===== src/rtl/apb4_master_bridge.sv =====
// APB4 initiator: one valid/ready request -> SETUP/ACCESS, response 3 cycles after accept plus PREADY waits.
// One transfer in flight; request stalls outside IDLE; optional ACCESS timeout under APB4_MASTER_TIMEOUT_EN.
module apb4_master_bridge #(
   parameter int ADDR_WIDTH     = 32,
   parameter int DATA_WIDTH     = 32,
   parameter int TIMEOUT_CYCLES = 256
) (
   input  logic                    clk_i,
   input  logic                    rst_i,
   input  logic                    req_valid_i,
   output logic                    req_ready_o,
   input  logic                    req_write_i,
   input  logic [ADDR_WIDTH-1:0]   req_addr_i,
   input  logic [DATA_WIDTH-1:0]   req_wdata_i,
   input  logic [DATA_WIDTH/8-1:0] req_wstrb_i,
   input  logic [2:0]              req_prot_i,
   output logic                    rsp_valid_o,
   input  logic                    rsp_ready_i,
   output logic [DATA_WIDTH-1:0]   rsp_rdata_o,
   output logic                    rsp_err_o,
   output logic [ADDR_WIDTH-1:0]   paddr_o,
   output logic [2:0]              pprot_o,
   output logic                    psel_o,
   output logic                    penable_o,
   output logic                    pwrite_o,
   output logic [DATA_WIDTH-1:0]   pwdata_o,
   output logic [DATA_WIDTH/8-1:0] pstrb_o,
   input  logic                    pready_i,
   input  logic [DATA_WIDTH-1:0]   prdata_i,
   input  logic                    pslverr_i
);

   localparam int STRB_W = DATA_WIDTH / 8;

   if (!(DATA_WIDTH == 8 || DATA_WIDTH == 16 || DATA_WIDTH == 32)) begin : g_bad_data_width
      $error("apb4_master_bridge: DATA_WIDTH must be 8, 16 or 32");
   end
   if (TIMEOUT_CYCLES < 1) begin : g_bad_timeout
      $error("apb4_master_bridge: TIMEOUT_CYCLES must be at least 1");
   end

   typedef enum logic [1:0] {
      IDLE   = 2'd0,
      SETUP  = 2'd1,
      ACCESS = 2'd2,
      RESP   = 2'd3
   } state_t;

   state_t                  state_q, state_d;
   logic [ADDR_WIDTH-1:0]   paddr_q, paddr_d;
   logic [2:0]              pprot_q, pprot_d;
   logic                    psel_q, psel_d;
   logic                    penable_q, penable_d;
   logic                    pwrite_q, pwrite_d;
   logic [DATA_WIDTH-1:0]   pwdata_q, pwdata_d;
   logic [STRB_W-1:0]       pstrb_q, pstrb_d;
   logic                    rsp_valid_q, rsp_valid_d;
   logic [DATA_WIDTH-1:0]   rsp_rdata_q, rsp_rdata_d;
   logic                    rsp_err_q, rsp_err_d;

`ifdef APB4_MASTER_TIMEOUT_EN
   localparam int CNT_W = $clog2(TIMEOUT_CYCLES + 1);
   logic [CNT_W-1:0]        tmo_q, tmo_d;
`endif

   always_comb begin
      state_d     = state_q;
      paddr_d     = paddr_q;
      pprot_d     = pprot_q;
      psel_d      = psel_q;
      penable_d   = penable_q;
      pwrite_d    = pwrite_q;
      pwdata_d    = pwdata_q;
      pstrb_d     = pstrb_q;
      rsp_valid_d = rsp_valid_q;
      rsp_rdata_d = rsp_rdata_q;
      rsp_err_d   = rsp_err_q;
`ifdef APB4_MASTER_TIMEOUT_EN
      tmo_d       = tmo_q;
`endif
      case (state_q)
         IDLE: begin
            if (req_valid_i) begin
               state_d   = SETUP;
               paddr_d   = req_addr_i;
               pprot_d   = req_prot_i;
               pwrite_d  = req_write_i;
               // Reads drive no write data and no strobes on the bus.
               pwdata_d  = req_write_i ? req_wdata_i : '0;
               pstrb_d   = req_write_i ? req_wstrb_i : '0;
               psel_d    = 1'b1;
               penable_d = 1'b0;
            end
         end
         SETUP: begin
            state_d   = ACCESS;
            penable_d = 1'b1;
`ifdef APB4_MASTER_TIMEOUT_EN
            tmo_d     = '0;
`endif
         end
         ACCESS: begin
            if (pready_i) begin
               state_d     = RESP;
               psel_d      = 1'b0;
               penable_d   = 1'b0;
               rsp_valid_d = 1'b1;
               rsp_err_d   = pslverr_i;
               rsp_rdata_d = (!pwrite_q && !pslverr_i) ? prdata_i : '0;
            end
`ifdef APB4_MASTER_TIMEOUT_EN
            else if (tmo_q == CNT_W'(TIMEOUT_CYCLES)) begin
               state_d     = RESP;
               psel_d      = 1'b0;
               penable_d   = 1'b0;
               rsp_valid_d = 1'b1;
               rsp_err_d   = 1'b1;
               rsp_rdata_d = '0;
            end else begin
               tmo_d = tmo_q + 1'b1;
            end
`endif
         end
         RESP: begin
            if (rsp_ready_i) begin
               state_d     = IDLE;
               rsp_valid_d = 1'b0;
            end
         end
         default: state_d = IDLE;
      endcase
   end

   always_ff @(posedge clk_i) begin
      if (rst_i) begin
         state_q     <= IDLE;
         paddr_q     <= '0;
         pprot_q     <= '0;
         psel_q      <= 1'b0;
         penable_q   <= 1'b0;
         pwrite_q    <= 1'b0;
         pwdata_q    <= '0;
         pstrb_q     <= '0;
         rsp_valid_q <= 1'b0;
         rsp_rdata_q <= '0;
         rsp_err_q   <= 1'b0;
`ifdef APB4_MASTER_TIMEOUT_EN
         tmo_q       <= '0;
`endif
      end else begin
         state_q     <= state_d;
         paddr_q     <= paddr_d;
         pprot_q     <= pprot_d;
         psel_q      <= psel_d;
         penable_q   <= penable_d;
         pwrite_q    <= pwrite_d;
         pwdata_q    <= pwdata_d;
         pstrb_q     <= pstrb_d;
         rsp_valid_q <= rsp_valid_d;
         rsp_rdata_q <= rsp_rdata_d;
         rsp_err_q   <= rsp_err_d;
`ifdef APB4_MASTER_TIMEOUT_EN
         tmo_q       <= tmo_d;
`endif
      end
   end

   assign req_ready_o = (state_q == IDLE) && !rst_i;
   assign rsp_valid_o = rsp_valid_q;
   assign rsp_rdata_o = rsp_rdata_q;
   assign rsp_err_o   = rsp_err_q;
   assign paddr_o     = paddr_q;
   assign pprot_o     = pprot_q;
   assign psel_o      = psel_q;
   assign penable_o   = penable_q;
   assign pwrite_o    = pwrite_q;
   assign pwdata_o    = pwdata_q;
   assign pstrb_o     = pstrb_q;

endmodule


===== config.mk =====
export PLATFORM = ihp-sg13g2
export DESIGN_NAME = apb4_master_bridge
export DESIGN_NICKNAME = d
export VERILOG_FILES = /design/src/rtl/apb4_master_bridge.sv
export SDC_FILE = /design/constraint.sdc
export NUM_CORES = 1
export LEC_CHECK = 0
export ABC_AREA = 0
export BUFFER_PORTS_ARGS = -buffer_cell sg13g2_buf_2
export CORE_MARGIN = 17
export CORE_UTILIZATION = 40
export DETAILED_ROUTE_END_ITERATION = 12
export GPL_ROUTABILITY_DRIVEN = 0
export PLACE_DENSITY = 0.67
export SLEW_MARGIN = 20
export SYNTH_ARGS = -nofsm -noshare
export SYNTH_HDL_FRONTEND = slang
export SYNTH_SLANG_ARGS = --single-unit

===== constraint.sdc =====
create_clock -name clk_i -period 1.59 [get_ports clk_i]
set_input_delay 0.2385 -clock clk_i [delete_from_list [all_inputs] [get_ports clk_i]]
set_output_delay 0.2385 -clock clk_i [all_outputs]
set_load 0.03 [all_outputs]

; ---- Yosys cells after proc, flatten, opt, wreduce, memory -nomap -nowiden
; Index checks and enable logic that the tools add are counted.
[totals]
reg_bits = 110
latchBits = 0
ram_bits = 0
rom_bits = 0
input_bits = 110
output_inout_bits = 109
elab_cells = 47
memories = 0
[classes]
addsub = 0
n_mul = 0
div_mod_pow = 0
order_cmp = 0
n_eq_ne = 6
n_shift = 0
muxes = 15
bitwise = 0
reduce_logical = 15
[op_table]
columns = op, n
row1 = 32-bit two-way mux, 2
row2 = 3-bit AND reduction, 4
row3 = 2-bit case mux with 4 select lines, 1
row4 = 2-bit two-way mux, 3
row5 = "2-bit != test, second input constant", 3
row6 = 1-bit two-way mux, 5
row7 = "2-bit == test, second input constant", 2
row8 = 4-bit two-way mux, 1
row9 = 1-bit case mux with 2 select lines, 2
row10 = 2-bit AND reduction, 2
row11 = 2-bit nonzero test, 2
row12 = 1-bit zero test, 3
row13 = 1-bit case mux with 3 select lines, 1
row14 = 3-bit nonzero test, 1
row15 = "2-bit by 1-bit == test with 1-bit output, second input constant", 1
row16 = 1-bit logical AND, 2
row17 = 2-bit zero test, 1

; ---- Longest topological paths before layout
; Gate-level depths: netlist of run 1.
[depth]
depth_word = 3
ltp_mapped = 7
mapped_depth_nobuf = 3

; ---- Least setup slack after synthesis of run 1
; Ideal clock, no wire load.
[synth_path]
path_type = input to output
start = input rst_i
end = output req_ready_o
arrival_ns = 0.873
required_time_ns = 1.351
path_slack_ns = 0.479
path_stages = 4
n_path_buf = 3
path_cell_list = buf_8 > buf_2 > buf_1 > nor3_1
[synth_via]
elab_chain_cells = 2
[synth_rtl]
columns = element, line_no
row1 = from (decl), 9  ; input logic rst_i,
row2 = 1-bit zero test, 168  ; assign req_ready_o = (state_q == IDLE) && !rst_i;
row3 = 1-bit logical AND, 168
row4 = to (decl), 11  ; output logic req_ready_o,
; No other way between the ends.

; ---- Final worst setup path of run 1
[layout_path]
start = register state_q[1]
end = register rsp_rdata_q[4] (netlist: rsp_rdata_o[4])
[layout_via]
elab_chain_cells = 2
[layout_rtl]
columns = element, line_no
row1 = from (decl), 49  ; state_t state_q, state_d;
row2 = from (signal assigned), 151  ; state_q <= state_d;
row3 = 2-bit == test, 81  ; case (state_q)
row4 = 2-bit AND reduction (no source line), -
row5 = to (signal assigned), 160  ; rsp_rdata_q <= rsp_rdata_d;
row6 = to (decl), 58  ; logic [DATA_WIDTH-1:0] rsp_rdata_q, rsp_rdata_d;
; No other way between the ends.
; A chain may end at the register's enable or synchronous reset.

==> impl_metrics.yaml, run 1 <==
finish:
  area.growth.synth_to_final_pct: 34.97
  antennaDiodeCount: 0
  final_common_cell: "buf_2"
  layout_common_cells: "buf_2, dfrbpq_1, tiehi, buf_1, o21ai_1"
  nets: 990
  drive_gt1_share_pct: 35.68
  fillCellCount: 1327
  final_util_pct: 54.81
hold_path:
  worstHoldPathType: "input pin to flip-flop"
cts:
  clkSinkCount: 110
  ctsResizeCount: 0
  clockBufferDepth: 2
  cts_made_buffers: 17
  clk_latency_ps: 300
  holdBufCountCts: 0
  clkTransAtPathRegs_ps: 30
  post-cts-setup-buffers: 0
  cts_tree: "done"
  cts-htree-levels: 4
  ctsRootBufferMaster: "buf_8"
power_and_ir_drop:
  p_per_area_mw_per_mm2: 529.6
  p_leak_nw: 767.7
  ir_worst_vdd_mv: 6.017
detailed_routing:
  drt_first_pass_iters: 4
  ant_nets: 0
  drc_errors: 0
  first_iter_violations: 245
  vias: 4632
  vias_per_cell: 5.264
  wl_per_cell_um: 26.21
  wl_mm: 23.06
die:
  dieArea_mm2: 0.03645
  rows: 41
  start_util_pct: 40.61
  chipWidth_um: 190.9
  die_h_um: 190.9
  nWellTaps: 0
  boundaryPins: 219
  core_mm2: 0.02425
sta:
  min_period_over_period_pct: 78.54
  fin_setup_tns_ps: 0
  finalClockSkew_ps: 3.593
  clock.fmax_ghz: 0.8008
  grt_setup_unrepaired: "false"
  drv_fanout: 1
  relSlewSlack_pct: 84.28
  slew_viol_final: 0
  period_needed_ps: 1249
  finalHoldViolations: 0
  tightest_slew_ps: 394.1
  setup_viol: 0
yosys:
  synthDistinctLibCells: 29
  yosys.area_share.simple_pct: 20.36
  ys_seq_elements: 110
  syn_inst: 506
  synth_area_mm2: 0.009849
  seq_area_frac_synth_pct: 54.72
  synth_warnings: 1
  synth_compound_area_share_pct: 14.96
  synth_comb_area_leader: "simple AND/OR/NAND/NOR gates"
  avgSynthCellArea_um2: 19.46
  yosys.area_share.xor_xnor_pct: 0
  synth.area.mux_share_pct: 0.1842
worst_setup_path:
  crit_path_start_kind: "flip-flop"
  cp-end-kind: "flip-flop"
  r2r_slack_ps: 340
  criticalPathCategory: "flip-flop to flip-flop"
  cp_max_fo: 8
  worstPathArrival_ps: 1410
  cp.required_ps: 1760
placed_design:
  port-buffer-count: 218
  dp_hpwl_mm: 18.92
global_route:
  grt_first_pass_wirelength_mm: 35.54
  antenna_found_initial: 0
  grt_util_all_layers_pct: 8.531
  grt_max_degree: 17
  grt_pass1_vias: 5108
  grt_remaining_overflow: 0
flow_run:
  drv_cap: 0
outcome:
  violations: "fanout limit"
  status: "finished, violations left"
==> path summary, 6_finish.rpt <==
check        cells past startpoint              end             from
min reg2reg                      2  rsp_rdata_o[28]  rsp_rdata_o[28]
max reg2reg                      5   rsp_rdata_o[4]       state_q[1]
max                              5   rsp_rdata_o[4]       state_q[1]
min                              3   rsp_rdata_o[3]      prdata_i[3]
==> kinds of logic after synthesis <==
logic type,Yosys count
AO/OA/AOI/OAI,147
multiplexers,1
flip-flops,110
buffers and inverters,92
other,1
AND/OR/NAND/NOR,155
==> flip-flops by register name (all words and copies together) (netlist names), 2 cells and up <==
signal       count
paddr_o         32
pwdata_o        32
rsp_rdata_o     32
pstrb_o          4
pprot_o          3
state_q          2
==> per-layer routing <==
metal | vias to the layer above | track usage (%) | wire [µm]
Metal1 | 2494 | - | -
Metal4 | 0 | 0.03667 | 244
Metal3 | 52 | 13.97 | 10650
Metal2 | 2086 | 20.85 | 12170
Metal5 | - | 0 | 0
==> layout make-up <==
| class | instances | area, µm² | area share (%) |
|---|---|---|---|
| inverter | 38 | 208.7 | 1.570 |
| timing repair buffer | 300 | 2640 | 19.86 |
| clock buffer | 17 | 749.3 | 5.637 |
| tie | 110 | 798.3 | 6.006 |
| clock inverter | 2 | 10.89 | 0.08190 |
| multi-input combinational | 303 | 3496 | 26.30 |
| sequential | 110 | 5389 | 40.54 |
==> per-stage QoR <==
step                hold WS, ps  instance area (µm²)  power (mW)  setup slack [ps]  std cells
floorplan                 336.2                10640       4.511             478.9        615
global placement          284.9                12520       4.758             314.0        860
detailed placement        290.3                12530       4.776             250.8        861
CTS                       80.81                13290       7.098             302.2        880
global route              77.26                13290       7.284             187.5        880
finish                    102.5                13290       7.039             341.2        880
==> critical path, cell delays in order (launching register included) <==
cell,delay (ps)
dfrbpq_1,280
buf_2,150
nand3b_1,240
buf_4,170
buf_1,140
o21ai_1,130
==> synth_stat cells <==
| cell | number | area [µm²] |
|---|---|---|
| nor3_2 | 1 | 16.33 |
| inv_2 | 1 | 7.258 |
| nor2b_2 | 1 | 12.70 |
| a21oi_1 | 40 | 362.9 |
| and3_1 | 1 | 12.70 |
| and2_1 | 1 | 9.072 |
| mux2_1 | 1 | 18.14 |
| o21ai_1 | 69 | 626.0 |
| nor4_1 | 5 | 54.43 |
| a21oi_2 | 1 | 14.52 |
| dfrbpq_1 | 110 | 5389 |
| nand2b_1 | 3 | 27.22 |
| nor2b_1 | 1 | 9.072 |
| a21o_1 | 37 | 469.9 |
| buf_4 | 12 | 174.2 |
| tiehi | 1 | 7.258 |
| nand3_1 | 36 | 326.6 |
| inv_1 | 37 | 201.4 |
| buf_1 | 14 | 101.6 |
| nand2_1 | 3 | 21.77 |
| nand2b_2 | 1 | 14.52 |
| buf_8 | 15 | 353.8 |
| nand2_2 | 30 | 326.6 |
| nor4_2 | 32 | 696.7 |
| nand3b_1 | 33 | 419.1 |
| buf_2 | 13 | 117.9 |
| or2_1 | 1 | 9.072 |
| nor2_1 | 3 | 21.77 |
| nor3_1 | 3 | 27.22 |
==> report_power, final <==
part | internal (mW) | switching [mW] | total [mW]
clock network | 1.51 | 0.785 | 2.30
registers | 3.92 | 0.0512 | 3.97
logic | 0.286 | 0.487 | 0.773
(Power assumes the default switching activity.)
==> inputs of run 2 (changes only) <==
--- a/config.mk
+++ b/config.mk
@@ -11,7 +11,7 @@
 export CORE_UTILIZATION = 40
 export DETAILED_ROUTE_END_ITERATION = 12
 export GPL_ROUTABILITY_DRIVEN = 0
-export PLACE_DENSITY = 0.67
+export PLACE_DENSITY = 0.69
 export SLEW_MARGIN = 20
 export SYNTH_ARGS = -nofsm -noshare
 export SYNTH_HDL_FRONTEND = slang
==> constraint.sdc (replaced) <==
create_clock -name clk_i -period 1 [get_ports clk_i]
set_input_delay 0.15 -clock clk_i [delete_from_list [all_inputs] [get_ports clk_i]]
set_output_delay 0.15 -clock clk_i [all_outputs]
set_load 0.03 [all_outputs]
==> impl_metrics.yaml, run 2 (synthesized netlist as in run 1, its figures left out) <==
worst_setup_path:
  cp_slowest_cell: "dfrbpq_2"
  path_cells: "buf_8 > nor3_2 > buf_8"
  criticalPathCategory: "flip-flop to output pin"
  max_stage_delay_ps: 200
  cp_common_cell: "buf_8"
  cp-end-kind: "output pin"
  cp.required_ps: 850
  worstPathArrival_ps: 830
  crit_path_start_kind: "flip-flop"
  cp_max_fo: 4
global_route:
  grt_first_pass_wirelength_mm: 34.76
  busiest_layer: "Metal2"
  metal2_usage_pct: 21.28
  grt_use_metal3_pct: 13.22
  grt_max_degree: 17
  grt_pass1_vias: 4995
  grt_remaining_overflow: 0
  grt_util_all_layers_pct: 8.429
  antenna_found_initial: 0
  use_metal4_pct: 0.1100
outcome:
  violations: "fanout limit"
  status: "finished, violations left"
sta:
  clock.fmax_ghz: 1.022
  finalHoldViolations: 0
  min_period_over_period_pct: 97.85
  finalClockSkew_ps: 4.490
  setup_viol: 0
  fin_setup_tns_ps: 0
  grt_setup_unrepaired: "true"
  period_needed_ps: 978.5
  holdWs_ps: 19.93
  drv_fanout: 1
  timing.final.ws_setup_ps: 21.46
  tightest_slew_ps: 215.5
  slew_viol_final: 0
  relSlewSlack_pct: 91.40
finish:
  drive_gt1_share_pct: 39.22
  nets: 1033
  final_common_cell: "buf_2"
  layout_common_cells: "buf_2, tiehi, dfrbpq_1, o21ai_1, buf_1"
  area.growth.synth_to_final_pct: 43.66
  antennaDiodeCount: 0
  final_util_pct: 58.34
  fillCellCount: 1308
  stdcell_area_mm2: 0.01415
cts:
  ctsRootBufferMaster: "buf_8"
  clk_latency_ps: 300
  clkSinkCount: 110
  cts-htree-levels: 4
  clkTransAtPathRegs_ps: 30
  cts_tree: "done"
  clockBufferDepth: 2
  cts_made_buffers: 17
power_and_ir_drop:
  ir_worst_vdd_mv: 9.912
  seqPwrFrac_pct: 55.6
  switching_share_pct: 18.60
  combPwrFrac_pct: 12.4
  p_int_mw: 9.241
  p_per_area_mw_per_mm2: 802.4
  p_leak_nw: 725.5
  clockPowerShare_pct: 32.0
  switchingPower_mw: 2.111
hold_path:
  worstHoldPathType: "input pin to flip-flop"
placed_design:
  pre_cts_ws_ps: -118.0
  port-buffer-count: 218
  placed_area_mm2: 0.01273
  dp_hpwl_mm: 18.41
flow_run:
  drv_cap: 0
detailed_routing:
  vias: 4695
  first_iter_violations: 262
  ant_nets: 0
  drt_first_pass_iters: 4
  wl_mm: 23.26
  vias_per_cell: 5.087
  drc_errors: 0
  wl_per_cell_um: 25.20
die:
  core_mm2: 0.02425
  boundaryPins: 219
  die_h_um: 190.9
  start_util_pct: 40.61
  nWellTaps: 0
  dieArea_mm2: 0.03645
  chipWidth_um: 190.9
  rows: 41
[run 2: cell count changes in the layout (fill, tap and decap cells not counted)]
cell | before | now
buf_1 | 70 | 42
buf_2 | 225 | 250
buf_4 | 3 | 12
buf_8 | 3 | 12
dfrbpq_1 | 110 | 108
dfrbpq_2 | 0 | 2
dlygate4sd3_1 | 0 | 28
nor3_1 | 3 | 2
nor3_2 | 1 | 2
nor4_1 | 5 | 3
nor4_2 | 32 | 34
[run 2: routing by layer]
| metal | up-vias | routed length (µm) |
|---|---|---|
| Metal1 | 2574 | - |
| Metal2 | 2062 | 12870 |
| Metal3 | 59 | 10070 |
| Metal4 | 0 | 322 |
| Metal5 | - | 0 |
[run 2: layout make-up]
cell class | instances | area [µm²] | area share (%)
clock inverters | 2 | 10.89 | 0.07694
flip-flops and latches | 110 | 5392 | 38.11
inverters | 38 | 208.7 | 1.475
multi-input cells | 303 | 3525 | 24.92
repair buffers | 343 | 3464 | 24.48
clock buffers | 17 | 749.3 | 5.296
tie cells | 110 | 798.3 | 5.642
[run 2: final timing paths]
check | startpoint | to | slack, ps | depth (start not counted)
setup reg to reg | state_q[0] | pstrb_o[2] | 60 | 5
setup / recovery | state_q[0] | req_ready_o | 20 | 3
hold reg to reg | rsp_rdata_o[23] | rsp_rdata_o[23] | 290 | 2
hold / removal | prdata_i[11] | rsp_rdata_o[11] | 20 | 3
[run 2: through the flow]
stage / instances / total power, mW
3_5_place_dp: 870 / 7.637
5_1_grt: 923 / 11.73
4_1_cts: 916 / 11.39
3_3_place_gp: 868 / 7.624
2_1_floorplan: 615 / 7.173
6_report: 923 / 11.35
[run 2: power by group through the flow]
stage	Clock [mW]	Combinational, mW	Sequential [mW]
4_1_cts	3.72	1.36	6.31
3_3_place_gp	0	1.26	6.36
3_5_place_dp	0	1.27	6.36
2_1_floorplan	0	0.643	6.53
5_1_grt	3.88	1.53	6.33
6_report	3.63	1.41	6.31
[run 2: timing repair]
action,4_1_cts,5_1_grt
pin swaps,2,3
hold endpoints to repair,23,5
setup buffers,4,2
hold buffers,23,5
endpoints found under the setup margin,20,88
gates resized for setup,11,26
[run 2: critical path: cells and delay by family, from the launching register on]
family                 cells  cell delay, ps
flip-flops                 1             200
buffers and inverters      2             190
AND/OR/NAND/NOR            1             130
==> inputs of run 3 (changes only) <==
--- a/config.mk
+++ b/config.mk
@@ -8,10 +8,10 @@
 export ABC_AREA = 0
 export BUFFER_PORTS_ARGS = -buffer_cell sg13g2_buf_2
 export CORE_MARGIN = 17
-export CORE_UTILIZATION = 40
+export CORE_UTILIZATION = 35
 export DETAILED_ROUTE_END_ITERATION = 12
 export GPL_ROUTABILITY_DRIVEN = 0
-export PLACE_DENSITY = 0.69
+export PLACE_DENSITY = 0.62
 export SLEW_MARGIN = 20
 export SYNTH_ARGS = -nofsm -noshare
 export SYNTH_HDL_FRONTEND = slang
==> impl_metrics.yaml, run 3 (synthesized netlist as in run 1, its figures left out) <==
outcome:
  status: "finished, violations left"
  violations: "fanout limit"
placed_design:
  port-buffer-count: 218
  place_inst: 869
  dp_hpwl_mm: 18.42
  placed_area_mm2: 0.01278
detailed_routing:
  drt_first_pass_iters: 4
  first_iter_violations: 128
  vias: 4609
  wl_mm: 22.86
  ant_nets: 0
  vias_per_cell: 5.127
  drc_errors: 0
  wl_per_cell_um: 25.43
worst_setup_path:
  cp.required_ps: 850
  path_delay_family: "flip-flops"
  criticalPathCategory: "flip-flop to output pin"
  cp_common_cell: "buf_8"
  worstPathArrival_ps: 820
  cp_max_fo: 6
  crit_cells: 3
  crit_path_start_kind: "flip-flop"
  cp_slowest_cell: "dfrbpq_2"
  path_cells: "buf_8 > nor3_2 > buf_8"
  path_buf_inv: 2
  cp-end-kind: "output pin"
  reg2reg_depth: 5
  max_stage_delay_ps: 210
finish:
  final_common_cell: "buf_2"
  final_util_pct: 50.93
  seq_area_mm2: 0.005392
  final_cells: 899
  drive_gt1_share_pct: 39.38
  multi_input_area_mm2: 0.003536
  fillCellCount: 1564
  layout_common_cells: "buf_2, tiehi, dfrbpq_1, o21ai_1, buf_1"
  nets: 1009
  stdcell_area_mm2: 0.01383
  antennaDiodeCount: 0
  area.growth.synth_to_final_pct: 40.40
hold_path:
  worstHoldPathType: "input pin to flip-flop"
  hold_path_depth: 3
cts:
  cts_tree: "done"
  ctsRootBufferMaster: "buf_8"
  clk_latency_ps: 300
  cts-htree-levels: 4
  clkTransAtPathRegs_ps: 30
  clkSinkCount: 110
  cts_made_buffers: 17
  clockBufferDepth: 2
die:
  boundaryPins: 219
  chipWidth_um: 201.7
  rows: 43
  start_util_pct: 36.27
  die_h_um: 201.7
  dieArea_mm2: 0.04070
  core_mm2: 0.02715
  nWellTaps: 0
sta:
  holdWs_ps: 19.35
  period_needed_ps: 969.9
  drv_fanout: 1
  slew_viol_final: 0
  finalClockSkew_ps: 4.900
  clock.fmax_ghz: 1.031
  finalHoldViolations: 0
  setup_viol: 0
  grt_setup_unrepaired: "true"
  min_period_over_period_pct: 96.99
  relSlewSlack_pct: 92.42
  tightest_slew_ps: 190.1
power_and_ir_drop:
  ir_worst_vdd_mv: 8.936
  p_leak_nw: 922.0
  p_per_area_mw_per_mm2: 816.2
flow_run:
  drv_cap: 0
global_route:
  grt_util_all_layers_pct: 7.432
  grt_pass1_vias: 5125
  antenna_found_initial: 0
  grt_first_pass_wirelength_mm: 34.57
  grt_remaining_overflow: 0
  grt_max_degree: 17
## run 3: cell types whose count changed in the layout (fill, tap and decap cells not counted)
| cell | delta |
|---|---|
| nor4_2 | +1 |
| nor4_1 | -1 |
| buf_8 | +1 |
| dlygate4sd3_1 | -19 |
| buf_1 | +4 |
| buf_2 | -13 |
| buf_4 | +3 |
## run 3: timing repair
action,CTS,global route
setup buffers,0,2
hold buffers,5,4
gates resized for setup,11,10
hold endpoints to repair,5,4
pin swaps,0,1
endpoints found under the setup margin,9,27
## run 3: path summary, 6_finish.rpt
| path | startpoint | end | slack [ps] |
|---|---|---|---|
| setup / recovery | state_q[1] | req_ready_o | 30 |
| hold / removal | prdata_i[13] | rsp_rdata_o[13] | 20 |
| setup reg to reg | state_q[0] | paddr_o[30] | 60 |
| hold reg to reg | rsp_rdata_o[16] | rsp_rdata_o[16] | 290 |
## run 3: area by class of cell
cell class              instances  share of cell area [%]
multi-input cells             303                   25.57
repair buffers                319                   22.65
flip-flops and latches        110                   39.00
clock inverters                 2                 0.07873
clock buffers                  17                   5.419
tie cells                     110                   5.774
inverters                      38                   1.509
## run 3: layer usage
metal   vias to the layer above  track usage, %  wire, µm
Metal5                        -               0         0
Metal3                       26           13.08     10920
Metal1                     2525               -         -
Metal2                     2058           17.04     11840
Metal4                        0               0       101
## run 3: stage by stage
step | TNS (ps) | total power [mW] | setup WS, ps
2_1_floorplan | 0 | 7.173 | 65.89
3_3_place_gp | -101.6 | 7.658 | -19.47
3_5_place_dp | -146.3 | 7.661 | -31.36
4_1_cts | 0 | 11.36 | 0.6362
5_1_grt | -53.04 | 11.66 | -23.93
6_report | 0 | 11.29 | 30.09
## run 3: worst reg2reg max path, stage delays in order (launching register included)
cell	delay, ps
dfrbpq_2	210
nand2b_2	170
buf_4	130
buf_2	130
o21ai_1	100
a21oi_1	90
## run 3: where the power goes
| group | internal, mW | total (mW) | switching (mW) |
|---|---|---|---|
| sequential | 6.23 | 6.31 | 0.0803 |
| clock | 2.40 | 3.62 | 1.22 |
| combinational | 0.568 | 1.36 | 0.788 |
